<file path="src/rtl/tone_sequencer.sv">
// Melody sequencer for tone_dcdr: plays a note table and lets a live key override it.
// Optional macro TONE_SEQ_ACCENT_EN: later beats of a played note use half duty.
module tone_sequencer #(
  parameter int unsigned TICK_DIV   = 12_500_000,
  parameter int unsigned GAP_CYCLES = 1_000_000,
  parameter int unsigned SEQ_DEPTH  = 16,
  localparam int unsigned AW        = $clog2(SEQ_DEPTH)
) (
  input  logic          sys_clk,
  input  logic          sys_rst,
  input  logic          key_valid,
  input  logic [3:0]    key_code,
  input  logic [6:0]    duty_in,
  input  logic          wr_en,
  input  logic [AW-1:0] wr_addr,
  input  logic [3:0]    wr_note,
  input  logic [3:0]    wr_len,
  input  logic          play,
  input  logic          stop,
  input  logic          loop_en,
  output logic [3:0]    tone_code,
  output logic          tone_en,
  output logic [6:0]    duty_cycle,
  output logic          busy,
  output logic [AW-1:0] step_idx,
  output logic          done
);

  localparam int unsigned TW = $clog2(TICK_DIV + 1);
  localparam int unsigned GW = $clog2(GAP_CYCLES + 1);

  typedef enum logic [2:0] {
    S_IDLE,
    S_LIVE,
    S_PLAY,
    S_GAP,
    S_PAUSE
  } state_t;

  state_t        state_q, state_d;
  state_t        saved_q, saved_d;
  state_t        run_state;
  logic [AW-1:0] idx_q, idx_d, run_idx, nxt_idx;
  logic [TW-1:0] tick_q, tick_d;
  logic [3:0]    beat_q, beat_d;
  logic [GW-1:0] gap_q, gap_d;
  logic          run_end;
  logic          done_d;
  logic [3:0]    code_d;
  logic          en_d;
  logic [6:0]    duty_d;
  logic [6:0]    duty_clamp;
  logic [3:0]    cur_len;
  logic          wr_ok;

  logic [3:0] note_mem [SEQ_DEPTH];
  logic [3:0] len_mem  [SEQ_DEPTH];

  assign nxt_idx    = idx_q + AW'(1);
  assign cur_len    = len_mem[idx_q];
  assign duty_clamp = (duty_in > 7'd100) ? 7'd100 : duty_in;
  assign wr_ok      = wr_en && !busy && (state_q == S_IDLE || state_q == S_LIVE);
  assign step_idx   = idx_q;

  // Note table; contents survive reset.
  always_ff @(posedge sys_clk) begin
    if (wr_ok) begin
      note_mem[wr_addr] <= wr_note;
      len_mem[wr_addr]  <= wr_len;
    end
  end

  always_ff @(posedge sys_clk) begin
    if (sys_rst) begin
      state_q    <= S_IDLE;
      saved_q    <= S_IDLE;
      idx_q      <= '0;
      tick_q     <= '0;
      beat_q     <= '0;
      gap_q      <= '0;
      tone_code  <= '0;
      tone_en    <= 1'b0;
      duty_cycle <= '0;
      busy       <= 1'b0;
      done       <= 1'b0;
    end else begin
      state_q    <= state_d;
      saved_q    <= saved_d;
      idx_q      <= idx_d;
      tick_q     <= tick_d;
      beat_q     <= beat_d;
      gap_q      <= gap_d;
      tone_code  <= code_d;
      tone_en    <= en_d;
      duty_cycle <= duty_d;
      busy       <= (state_d == S_PLAY) || (state_d == S_GAP) || (state_d == S_PAUSE);
      done       <= done_d;
    end
  end

  always_comb begin
    state_d   = state_q;
    saved_d   = saved_q;
    idx_d     = idx_q;
    tick_d    = tick_q;
    beat_d    = beat_q;
    gap_d     = gap_q;
    done_d    = 1'b0;
    run_state = state_q;
    run_idx   = idx_q;
    run_end   = 1'b0;

    // Where the sequence would go this cycle absent keys/stop; counters only move in PLAY/GAP.
    if (state_q == S_PLAY) begin
      if (tick_q == TW'(TICK_DIV - 1)) begin
        tick_d = '0;
        if (beat_q == 4'(cur_len - 4'd1)) begin
          beat_d    = '0;
          gap_d     = '0;
          run_state = S_GAP;
        end else begin
          beat_d = beat_q + 4'd1;
        end
      end else begin
        tick_d = tick_q + TW'(1);
      end
    end else if (state_q == S_GAP) begin
      if (gap_q == GW'(GAP_CYCLES - 1)) begin
        gap_d     = '0;
        tick_d    = '0;
        beat_d    = '0;
        run_state = S_PLAY;
        if (idx_q != AW'(SEQ_DEPTH - 1) && len_mem[nxt_idx] != 4'd0) begin
          run_idx = nxt_idx;
        end else if (loop_en && len_mem[0] != 4'd0) begin
          run_idx = '0;
        end else begin
          run_end = 1'b1;
        end
      end else begin
        gap_d = gap_q + GW'(1);
      end
    end

    case (state_q)
      S_IDLE: begin
        if (key_valid) begin
          state_d = S_LIVE;
        end else if (play && !stop) begin
          idx_d  = '0;
          tick_d = '0;
          beat_d = '0;
          gap_d  = '0;
          if (len_mem[0] == 4'd0) done_d = 1'b1;
          else                    state_d = S_PLAY;
        end
      end
      S_LIVE: begin
        if (!key_valid) state_d = S_IDLE;
      end
      S_PLAY, S_GAP: begin
        if (stop || run_end) begin
          state_d = S_IDLE;
          idx_d   = '0;
          tick_d  = '0;
          beat_d  = '0;
          gap_d   = '0;
          done_d  = 1'b1;
        end else if (key_valid) begin
          state_d = S_PAUSE;
          saved_d = run_state;
          idx_d   = run_idx;
        end else begin
          state_d = run_state;
          idx_d   = run_idx;
        end
      end
      S_PAUSE: begin
        if (stop) begin
          state_d = S_IDLE;
          idx_d   = '0;
          tick_d  = '0;
          beat_d  = '0;
          gap_d   = '0;
          done_d  = 1'b1;
        end else if (!key_valid) begin
          state_d = saved_q;
        end
      end
      default: state_d = S_IDLE;
    endcase
  end

  // Output values for the state being entered.
  always_comb begin
    code_d = '0;
    en_d   = 1'b0;
    case (state_d)
      S_LIVE, S_PAUSE: begin
        code_d = key_code;
        en_d   = 1'b1;
      end
      S_PLAY: begin
        code_d = note_mem[idx_d];
        en_d   = (note_mem[idx_d] != 4'd0);
      end
      default: ;
    endcase
    duty_d = en_d ? duty_clamp : 7'd0;
`ifdef TONE_SEQ_ACCENT_EN
    if (en_d && state_d == S_PLAY && beat_d != 4'd0) duty_d = duty_clamp >> 1;
`endif
  end

endmodule
</file>
<file path="config.mk">
export PLATFORM = asap7
export DESIGN_NAME = tone_sequencer
export DESIGN_NICKNAME = d
export VERILOG_FILES = /design/src/rtl/tone_sequencer.sv
export SDC_FILE = /design/constraint.sdc
export NUM_CORES = 1
export LEC_CHECK = 0
export BUFFER_PORTS_ARGS = -buffer_cell BUFx3_ASAP7_75t_R
export CAP_MARGIN = 20
export CORE_MARGIN = 1
export CORE_UTILIZATION = 55
export CORNER = TC
export DETAILED_ROUTE_END_ITERATION = 16
export PLACE_DENSITY_LB_ADDON = 0.15
export SYNTH_ARGS = -nofsm -noshare
export SYNTH_HDL_FRONTEND = slang
export SYNTH_SLANG_ARGS = --single-unit
</file>
<file path="constraint.sdc">
# times in ps, capacitances in fF
create_clock -name sys_clk -period 658 [get_ports sys_clk]
set_input_delay 197.4 -clock sys_clk [delete_from_list [all_inputs] [get_ports sys_clk]]
set_output_delay 197.4 -clock sys_clk [all_outputs]
set_load 3 [all_outputs]
</file>
======== Word-level counts from Yosys, hierarchy flattened ========
Memories as Yosys holds them, arrays and structs flattened. A register that Yosys moved wholly into a read port is not among the register bits.
Index checks and enable logic that the tools add are counted.
cells by class
  add/subtract/negate cells ............... 5
  order comparisons ....................... 1
  equality and inequality tests ........... 12
  mux-type cells .......................... 70
  bitwise logic cells ..................... 2
  reduce and logical (&&, ||, !) cells .... 21
operators by type and width
  cell                     number
  $mux W24                 8
  $mux W20                 9
  $mux W4                  19
  $pmux W24 S3             1
  $pmux W20 S3             1
  $mux W3                  13
  $add A24 B1 Y24 const B  1
  $eq A24 B24 Y1 const B   1
  $pmux W4 S3              2
  $add A20 B1 Y20 const B  1
  $eq A20 B20 Y1 const B   1
  $eq A3 B2 Y1 const B     4
  $mux W1                  12
  $pmux W3 S4              1
  $reduce_bool A4 Y1       3
  $add A4 B1 Y4 const B    2
  $pmux W4 S2              1
  $gt A7 B7 Y1 const B     1
  $mux W7                  1
  $eq A3 B1 Y1 const B     2
  $eq A3 B3 Y1 const B     2
  $reduce_or A2 Y1         3
  $logic_and A1 B1 Y1      5
  $eq A4 B4 Y1             1
  other kinds (11)         16
word-level totals
  bits in registers ....................... 72
  RAM bits ................................ 128
  input bits .............................. 30
  memories kept ........................... 2
memories
  memory    words  bits a word  read ports  clocked after memory_dff  write ports  line  RTL
  len_mem   16     4            3           1                         1            57    logic [3:0] len_mem [SEQ_DEPTH];
  note_mem  16     4            1           0                         1            56    logic [3:0] note_mem [SEQ_DEPTH];

======== Depth between registers and ports, before layout ========
Gate-level depths: netlist of run 1.
An unclocked memory read counts as a cell.
  depth after elaboration ................. 16
  mapped depth ............................ 16

======== Worst setup path before layout of run 1 ========
Ideal clock, no wire load.
  kind .................................... input -> register
  start point ............................. input port key_valid
  end point ............................... register duty_cycle[5]
  arrival time ............................ 602.5 ps
  setup slack ............................. 48.7 ps
  stages on the path ...................... 14
  path through ............................ INVx1 AND4x1 AO21x1 AO21x1 OAI21x1 NAND2x1 BUFx2 AND2x2 AOI211x1 OA33x2 AND3x1 OR5x1 BUFx2 OA211x2
on the way
  word-level cells in the longest chain between the ends .. 8
  elaborated cells between the ends (all ways) .. 18
  classes of those cells .................. eq/ne (3); mux (10); bitwise (1); reduce/logical (3); memory (1)
RTL lines
  what                                                    line  RTL
  start: declaration                                      11    input logic key_valid,
  branches (longest 5 deep; another with $mem_v2 Z16 W4)  --
  $pmux W1 S2 *                                           198   case (state_d)
  $not A1 Y1 (no line) *                                  --
  $reduce_or A2 Y1 (no line) *                            --
  end signal: assignment                                  95    duty_cycle <= duty_d;
  end: declaration                                        23    output logic [6:0] duty_cycle,
Every way passes the cells marked *.
A chain may end at the register's enable or synchronous reset.

======== Worst setup path after layout of run 1 ========
  start point ............................. register idx_q[1] (netlist: step_idx[1])
  end point ............................... register duty_cycle[6]
on the way
  word-level cells in the longest chain between the ends .. 16
  elaborated cells between the ends (all ways) .. 31
  classes of those cells .................. add/sub (1); eq/ne (4); mux (17); bitwise (1); reduce/logical (6); memory (2)
RTL lines
  what                                                    line      RTL
  start: declaration                                      43        logic [AW-1:0] idx_q, idx_d, run_idx, nxt_idx;
  start signal: assignment                                89        idx_q <= idx_d;
  $add A4 B1 Y4                                           59        assign nxt_idx = idx_q + AW'(1);
  $mem_v2 Z16 W4                                          --
  $reduce_bool A4 Y1                                      133       if (idx_q != AW'(SEQ_DEPTH - 1) && len_mem[nxt_idx] != 4'd0) begin
  $logic_and A1 B1 Y1                                     133
  $mux W1                                                 133
  $mux W1                                                 128       if (gap_q == GW'(GAP_CYCLES - 1)) begin
  $mux W1                                                 127       end else if (state_q == S_GAP) begin
  $mux W1                                                 114       if (state_q == S_PLAY) begin
  $logic_or A1 B1 Y1                                      162       if (stop || run_end) begin
  $mux W4 or $mux W3 (tied branches)                      162
  $pmux W4 S3 or $pmux W3 S4 (tied branches)              145       case (state_q)
  $mem_v2 Z16 W4, or another cell as far along            --
  $reduce_bool A4 Y1 or $reduce_or A2 Y1 (tied branches)  205, 198
  $pmux W1 S2 *                                           198
  $not A1 Y1 (no line) *                                  --
  $reduce_or A2 Y1 (no line) *                            --
Mark *: on every way between the ends. The rest lies on a longest branch, timed or not.

==> run_results.csv, run 1 <==
group,metric,value,unit
critical_path,path_cells,"BUFx6f, OR2x2, XNOR2x2, NAND2x1, AO21x1, OA211x2, AO211x2, OA21x2, OA211x2, OR4x1, AND3x1, OR5x1, OA211x2",
pwr,powerDensity,6260,nW/µm²
floorplan,dieHeight,18.8,µm
floorplan,start_util,0.562,
floorplan,rows,61,
cells_and_area,utilization,0.596,
cells_and_area,fin_nets,1290,
cts,postCtsHoldBufs,0,
critical_path,r2r-start,"step_idx[1]",
cts,clk_pin_slew,18,ps
grt,grt_max_degree,65,
synthesis,synthArstFlopShare,0,
pwr,swShare,0.272,
grt,overflow,0,
timing,drv_slew,0,
grt,m4_usage,0.0196,
pwr,p_int,749,µW
cts,h-tree-depth,4,
cts,cts_tree,"done",
timing,setup_violations,0,
worst_hold_path,holdCritPathClass,"reg -> reg",
cts,clock_path_buffers,2,
synthesis,yosysTopAreaCell,"DFFHQNx1",
critical_path,critPathTopFamily,"compound AO/OA/AOI/OAI gates",
floorplan,die_w,18.8,µm
placed_design,gp_congestion,0.574,
critical_path,rr_endpoint,"duty_cycle[6]",
cts,cts.sinks,200,
grt,use_m2,0.277,
floorplan,io_pins,48,
synthesis,synth.cell_area,155,µm²
timing,finalSetupTns,0,ps
grt,gr-usage-m3,0.216,
critical_path,cp_slowest_cell,"OR5x1",
critical_path,start_kind,"flop",
synthesis,synth-seq-cells,200,
timing,finalWorstSetupSlack,46.9,ps
critical_path,rr_worst_depth,13,
route,vias_per_cell,7.89,
critical_path,worst-path-max-fanout,64,
placed_design,placed_cells,1363,
floorplan,core_area,276,µm²
timing,min_period,611,ps
cts,ctsResizeCount,0,
synthesis,ys_types,37,
route,postRouteAntennaNets,0,
route,drc,0,
flow_run,max_cap_violations,0,
critical_path,crit_path_end_kind,"flop",
critical_path,path_class,"reg -> reg",
cells_and_area,area_delta_synth_final,5.98,%
synthesis,synth_fp_nets,1287,
grt,grt_pass1_wl,4930,µm
critical_path,cp_num_buf_inv,1,
placed_design,pre_cts_slack,20.4,ps
route,wl,3160,µm
route,drt_iter0_drc,287,
synthesis,yosys-top-cells-area,"DFFHQNx1, AO21x1, OA21x2",
timing,clock_skew,7.44,ps
synthesis,ys_warn_count,1,
route,wl_per_cell,2.27,µm
synthesis,synth-seq-area-share,0.376,
timing,tightest_slew,165,ps
synthesis,synth_cells,1257,
pwr,seq_power_share,0.512,
synthesis,synth.avg_cell_area,0.123,µm²
cells_and_area,final_area,164,µm²
critical_path,crit_required,739,ps
cells_and_area,instances_no_fill,1394,
route,drt_pass1_iterations,4,
grt,track_usage,0.109,
cts,clk_latency,88,ps
status,outcome,"finished clean",
synthesis,synth_flop_cell,"DFFHQNx1",
floorplan,die_area,353,µm²
grt,grt_pass1_vias,9713,
pwr,p_leak,148,nW
cts,cts_setup_buffers,0,
cells_and_area,n_antenna_cell,0,
critical_path,slowest_delay,70,ps
critical_path,r2r_slack,47,ps
route,vias,11000,
timing,slew-limit-headroom,0.485,
cts,root_buffer,"BUFx4",
timing,fmax,1640,MHz
critical_path,cp_common_cell,"OA211x2",
grt,top_usage_layer,"M2",
synthesis,synth_top_cell_area_share,0.376,
pwr,ir_worst_vdd,2.05,mV
cells_and_area,drive_above_1_share,0.275,
critical_path,critPathCapture,"duty_cycle[6]",
placed_design,hpwl,2230,µm
pwr,combPwrFrac,0.199,
pwr,power,1.03,mW
pwr,p_clk_frac,0.289,
timing,rsz0062_at_grt,"no",
timing,period_share,0.929,
critical_path,path_depth,13,
cts,cts_made_buffers,17,
timing,hold_viol,0,
pwr,p_switching,279,µW
timing,holdWs,54.8,ps
placed_design,io_buffers,47,
critical_path,crit_start,"step_idx[1]",
placed_design,dpl_cell_area,158,µm²
critical_path,arrival,692,ps
==> placed cells by master, fill, tap and decap left out, drive strengths merged, types with 5 or more instances in the layout <==
master  instances
AND2           57
AND3           76
AND4           15
AND5            6
AO21          151
AO211           6
AO32            5
AOI21          22
AOI211         12
BUF            83
DFFHQN        200
INV           113
NAND2          77
NAND3           5
NOR2          136
OA21          118
OA211          46
OA31            6
OAI21          20
OR2            12
OR3            56
OR4            20
OR5            10
==> routing by layer <==
| metal | part of all wire | wire, µm |
|---|---|---|
| M6 | 0 | 0 |
| M3 | 0.48 | 1520 |
| M4 | 0.084 | 266 |
| M7 | 0 | 0 |
| M5 | 0.019 | 59 |
| M2 | 0.42 | 1320 |
==> worst min path at each step <==
stage / startpoint / end / slack (ps) / cells after the start
detailed placement: note_mem[0][3] / note_mem[0][3] / 55 / 1
CTS: saved_q[1] / saved_q[1] / 56 / 1
floorplan: saved_q[1] / saved_q[1] / 51 / 1
global placement: saved_q[1] / saved_q[1] / 55 / 1
global route: saved_q[1] / saved_q[1] / 57 / 1
finish: saved_q[1] / saved_q[1] / 55 / 1
==> power groups by stage <==
| stage | logic, mW | clock network [mW] | registers [mW] |
|---|---|---|---|
| 2_1_floorplan | 0.186 | 0 | 0.528 |
| 3_5_place_dp | 0.204 | 0 | 0.539 |
| 5_1_grt | 0.215 | 0.311 | 0.530 |
| 3_3_place_gp | 0.202 | 0 | 0.540 |
| 4_1_cts | 0.205 | 0.300 | 0.526 |
| 6_report | 0.205 | 0.297 | 0.526 |
==> cells by family after synthesis <==
kind of cell    share of synthesized area
simple gates                        0.275
buf+inv                            0.0673
compound gates                      0.278
xor+xnor                          0.00310
flops                               0.376
==> cells in the mapped netlist (15+ instances only) <==
| master | number |
|---|---|
| AND2x2 | 57 |
| AND3x1 | 76 |
| AND4x1 | 15 |
| AO21x1 | 151 |
| AOI21x1 | 22 |
| BUFx2 | 68 |
| DFFHQNx1 | 200 |
| INVx1 | 105 |
| NAND2x1 | 77 |
| NOR2x1 | 136 |
| OA211x2 | 46 |
| OA21x2 | 118 |
| OAI21x1 | 20 |
| OR3x1 | 56 |
| OR4x1 | 20 |
==> flip-flops by register name, indices dropped and copies added (netlist names), 4 cells and up <==
name	cells
len_mem	64
note_mem	64
tick_q	24
gap_q	20
duty_cycle	7
beat_q	4
step_idx	4
tone_code	4
==> area by class of cell <==
| cell class | count | area, µm² |
|---|---|---|
| inverters | 107 | 4.72 |
| fillers | 1421 | 111 |
| well taps | 122 | 3.56 |
| repair buffers | 60 | 5.37 |
| multi-input cells | 874 | 86.3 |
| flip-flops and latches | 200 | 58.3 |
| clock buffers | 23 | 4.75 |
| clock inverters | 8 | 1.30 |
Power figures use the tool's default switching activity.
==> run 2, diff against run 1 <==
- CORE_UTILIZATION: 55 -> 62
==> run 2 against run 1 <==
Against the previous run:
- non-clock buffer count fell by 1
- sequential power about the same
- critical endpoint unchanged
- sequential cell count unchanged
- combinational power about the same
- critical path depth is the same
- largest power group unchanged
- die area is 10% lower
- critical path type unchanged
==> run_results.csv, run 2 (synthesis gave the netlist of run 1 again) <==
group,metric,value,unit
flow_run,max_cap_violations,0,
route,drc,0,
floorplan,core_area,247,µm²
placed_design,gp_congestion,0.590,
cells_and_area,final_common_cell,"DFFHQNx1",
floorplan,die_area,317,µm²
cts,ctsResizeCount,0,
critical_path,r2r-start,"step_idx[1]",
route,vias,11100,
cells_and_area,drive_above_1_share,0.275,
placed_design,hpwl,2220,µm
worst_hold_path,hold_path_end,"note_mem[0][3]",
critical_path,cp_num_buf_inv,2,
timing,finalWorstSetupSlack,26.1,ps
grt,m4_usage,0.0259,
pwr,powerDensity,6250,nW/µm²
cts,postCtsHoldBufs,0,
cts,h-tree-depth,4,
critical_path,slowest_delay,77,ps
route,drt_iter0_drc,437,
timing,finalSetupTns,0,ps
timing,tightest_slew,167,ps
grt,overflow,0,
pwr,p_leak,148,nW
route,drt_pass1_iterations,4,
critical_path,start_kind,"flop",
grt,use_m2,0.289,
grt,grt_pass1_wl,4930,µm
timing,min_period,632,ps
floorplan,rows,58,
cts,cts_setup_buffers,0,
placed_design,dpl_cell_area,158,µm²
critical_path,crit_required,739,ps
critical_path,path_class,"reg -> reg",
timing,holdWs,56.8,ps
critical_path,rr_worst_depth,13,
floorplan,start_util,0.628,
grt,grt_pass1_vias,9856,
status,outcome,"finished clean",
critical_path,r2r_slack,26,ps
route,wl_per_cell,2.25,µm
pwr,combPwrFrac,0.199,
grt,top_usage_layer,"M2",
floorplan,dieHeight,17.8,µm
floorplan,die_w,17.8,µm
cts,clock_path_buffers,2,
pwr,ir_worst_vdd,2.97,mV
cells_and_area,nFillCells,1310,
timing,fmax,1580,MHz
grt,grt_max_degree,40,
worst_hold_path,min_from,"note_mem[0][3]",
worst_hold_path,holdCritPathClass,"reg -> reg",
cts,cts_tree,"done",
cts,clk_latency,90,ps
cts,cts.sinks,200,
critical_path,rr_endpoint,"duty_cycle[6]",
critical_path,cp_common_cell,"OA211x2",
cells_and_area,layout_common_cells,"DFFHQNx1, AO21x1, NOR2x1",
cells_and_area,area_delta_synth_final,6.72,%
timing,period_share,0.960,
floorplan,io_pins,48,
pwr,swShare,0.293,
cts,cts_made_buffers,17,
pwr,p_int,731,µW
route,vias_per_cell,7.96,
pwr,p_switching,302,µW
timing,hold_viol,0,
cts,root_buffer,"BUFx4",
timing,slew-limit-headroom,0.478,
placed_design,pre_cts_slack,26.3,ps
grt,gr-usage-m3,0.240,
route,wl,3120,µm
critical_path,critPathTopFamily,"simple AND/OR/NAND/NOR gates",
route,postRouteAntennaNets,0,
worst_hold_path,hold_path_depth,1,
critical_path,arrival,713,ps
cells_and_area,n_antenna_cell,0,
cts,clk_pin_slew,19,ps
timing,rsz0062_at_grt,"no",
critical_path,cp_slowest_cell,"DFFHQNx2",
pwr,p_clk_frac,0.292,
timing,clock_skew,8.12,ps
timing,drv_slew,0,
timing,setup_violations,0,
critical_path,crit_path_end_kind,"flop",
cells_and_area,reg.largest.list,"len_mem: 64 flops, note_mem: 64 flops, tick_q: 24 flops",
critical_path,worst-path-max-fanout,12,
grt,track_usage,0.118,
cells_and_area,final_area,165,µm²
cells_and_area,fin_nets,1289,
placed_design,io_buffers,47,
critical_path,path_cells,"INVx1, BUFx3, AND5x1, OR3x1, AO21x1, OA211x2, AO21x1, NAND2x1, OA211x2, OR4x1, AND3x1, OR5x1, OA211x2",
pwr,seq_power_share,0.509,
==> run 2: changes by cell type in the layout (fill, tap and decap cells not counted), moves of 2 or more <==
cell,delta
INVx6,-3
CKINVDCx8,+2
BUFx4f,-2
INVx8,+2
CKINVDCx5p33,+2
CKINVDCx9p33,+2
==> run 2: worst max path at each step <==
stage,startpoint,endpoint,slack [ps],depth (start not counted)
floorplan,key_valid,duty_cycle[5],49,14
global placement,key_valid,duty_cycle[6],29,14
global route,step_idx[1],duty_cycle[5],12,13
detailed placement,key_valid,duty_cycle[6],26,14
finish,step_idx[1],duty_cycle[6],26,13
CTS,step_idx[1],duty_cycle[5],34,13
==> run 2: final cells by class <==
cell class / instances / area, µm² / share of cell area
Clock buffer: 18 / 3.81 / 0.0230
Tap cell: 116 / 3.38 / 0.0204
Clock inverter: 14 / 3.72 / 0.0225
Multi-Input combinational cell: 874 / 86.3 / 0.521
Sequential cell: 200 / 58.3 / 0.353
Inverter: 107 / 4.72 / 0.0286
Timing Repair Buffer: 59 / 5.22 / 0.0315
==> run 2: power by group through the flow <==
stage          clock (mW)  sequential [mW]  combinational [mW]
2_1_floorplan           0            0.528               0.186
3_3_place_gp            0            0.540               0.201
3_5_place_dp            0            0.539               0.204
4_1_cts             0.302            0.526               0.205
5_1_grt             0.313            0.530               0.215
6_report            0.302            0.526               0.205
==> run 2: per-stage QoR <==
step | cells | util | total power [mW]
3_3_place_gp | 1356 | 0.640 | 0.741
2_1_floorplan | 1257 | - | 0.713
6_report | 1388 | 0.670 | 1.03
5_1_grt | 1388 | 0.670 | 1.06
3_5_place_dp | 1356 | 0.640 | 0.743
4_1_cts | 1388 | 0.670 | 1.03
==> run 2: routing by layer <==
| metal | vias up | routed length, µm |
|---|---|---|
| M7 | - | 0 |
| M6 | 0 | 0 |
| M5 | 0 | 45 |
| M4 | 51 | 247 |
| M3 | 587 | 1590 |
| M2 | 6048 | 1240 |
| M1 | 4366 | - |
==> run 3, diff against run 2 <==
- CORE_ASPECT_RATIO: unset -> 0.6
- CORE_UTILIZATION: 62 -> 64
- CTS_BUF_LIST: unset -> BUFx2_ASAP7_75t_R BUFx4_ASAP7_75t_R BUFx8_ASAP7_75t_R
==> run 3 against run 2 <==
Against the previous run:
- maximum frequency down 0.82%
- non-clock buffer count grew 3
- count of clock-buffer cells in the layout up 1
==> run_results.csv, run 3 (synthesis gave the netlist of run 1 again) <==
group,metric,value,unit
cts,clk_pin_slew,21,ps
flow_run,max_cap_violations,0,
placed_design,hpwl,2400,µm
route,wl_m2,1400,µm
placed_design,dpl_cell_area,157,µm²
cts,clk_latency,85,ps
critical_path,crit_required,737,ps
cts,h-tree-depth,4,
route,drt_iter0_drc,355,
cells_and_area,area_delta_synth_final,4.58,%
pwr,power,965,µW
grt,track_usage,0.130,
floorplan,start_util,0.651,
floorplan,core_area,238,µm²
critical_path,arrival,716,ps
timing,tightest_slew,174,ps
worst_hold_path,hold_path_depth,1,
cts,clock_path_buffers,2,
timing,fmax,1570,MHz
cells_and_area,final_common_cell,"DFFHQNx1",
cells_and_area,final_area,162,µm²
critical_path,crit_path_end_kind,"flop",
status,outcome,"finished clean",
timing,rsz0062_at_grt,"no",
timing,clock_skew,6.16,ps
grt,grt_pass1_vias,9738,
cts,cts_made_buffers,17,
cells_and_area,fin_nets,1292,
route,postRouteAntennaNets,0,
timing,setup_violations,0,
timing,drv_slew,0,
route,m4_length,507,µm
cts,cts_tree,"done",
critical_path,slowest_delay,71,ps
pwr,p_leak,146,nW
timing,slew-limit-headroom,0.456,
critical_path,worst-path-max-fanout,64,
route,wl,3300,µm
route,vias_per_cell,8.41,
critical_path,cp_slowest_cell,"OR5x1",
floorplan,io_pins,48,
cells_and_area,reg.largest.list,"len_mem: 64 flops, note_mem: 64 flops, tick_q: 24 flops",
floorplan,die_w,22.1,µm
cts,ctsResizeCount,0,
route,drc,0,
cts,cts_setup_buffers,0,
placed_design,io_buffers,47,
floorplan,dieHeight,14.1,µm
timing,hold_viol,0,
critical_path,cp_common_cell,"OA211x2",
grt,overflow,0,
critical_path,path_class,"reg -> reg",
timing,min_period,637,ps
pwr,ir_worst_vdd,2.46,mV
floorplan,die_area,311,µm²
route,vias,11500,
cts,postCtsHoldBufs,0,
route,wl_per_cell,2.42,µm
pwr,powerDensity,5950,nW/µm²
grt,grt_pass1_wl,5100,µm
cells_and_area,instances_no_fill,1363,
floorplan,rows,44,
grt,grt_max_degree,65,
placed_design,placed_cells,1331,
critical_path,rr_worst_depth,13,
route,dr_wl_m3,1360,µm
critical_path,start_kind,"flop",
cells_and_area,layout_common_cells,"DFFHQNx1, AO21x1, NOR2x1",
route,drt_pass1_iterations,4,
critical_path,path_cells,"BUFx6f, OR2x2, XNOR2x2, NAND2x1, AO21x1, OA211x2, AO21x1, NAND2x1, OA211x2, OR4x1, AND3x1, OR5x1, OA211x2",
placed_design,gp_congestion,0.590,
worst_hold_path,holdCritPathClass,"reg -> reg",
cells_and_area,n_antenna_cell,0,
timing,finalSetupTns,0,ps
timing,period_share,0.968,
cts,root_buffer,"BUFx4",
cts,cts.sinks,200,
cells_and_area,drive_above_1_share,0.277,
-- run 3: cell types whose count changed in the layout (fill, tap and decap cells not counted), moves of 3 or more --
| cell | before | now |
|---|---|---|
| INVx4 | 0 | 3 |
| INVx3 | 1 | 5 |
| BUFx8 | 0 | 16 |
| BUFx10 | 16 | 0 |
-- run 3: layer usage --
metal	global-route usage	up-vias
M2	0.357	6223
M3	0.215	814
M1	-	4372
M6	0	0
M7	0	-
M5	0.0163	2
M4	0.0523	56
-- run 3: worst paths after layout --
path / startpoint / slack, ps / to
setup reg to reg: step_idx[1] / 21 / duty_cycle[5]
setup / recovery: step_idx[1] / 21 / duty_cycle[5]
hold / removal: saved_q[1] / 54 / saved_q[1]
hold reg to reg: saved_q[1] / 54 / saved_q[1]
-- run 3: final cells by class --
type	count	area, µm²
multi-input combinational	874	86.3
fill	1250	75.9
sequential	200	58.3
timing repair buffer	62	5.60
inverter	107	4.72
clock buffer	19	3.05
tap	88	2.57
clock inverter	13	1.59
-- run 3: worst max-delay path, delay by kind of cell (launching register included) --
kind	cells	cell delay (ps)
buffers and inverters	1	44
AOI/OAI and AO/OA	5	211
and+or+nand+nor	6	242
xor gates and xnor gates	1	48
DFF	1	61
-- run 3: power by group --
part	internal [mW]	switching, mW
registers	0.466	0.0596
clock network	0.0978	0.136
logic	0.125	0.0811
-- run 3: per-stage QoR --
step | worst slack [ps] | hold slack, ps | utilization
after global placement | 30.4 | 54.3 | 0.662
final | 20.9 | 54.2 | 0.681
after CTS | 36.5 | 54.2 | 0.681
after floorplan | 48.7 | 51.1 | -
after detailed placement | 23.1 | 54.3 | 0.662
after global routing | 11.7 | 56.6 | 0.681
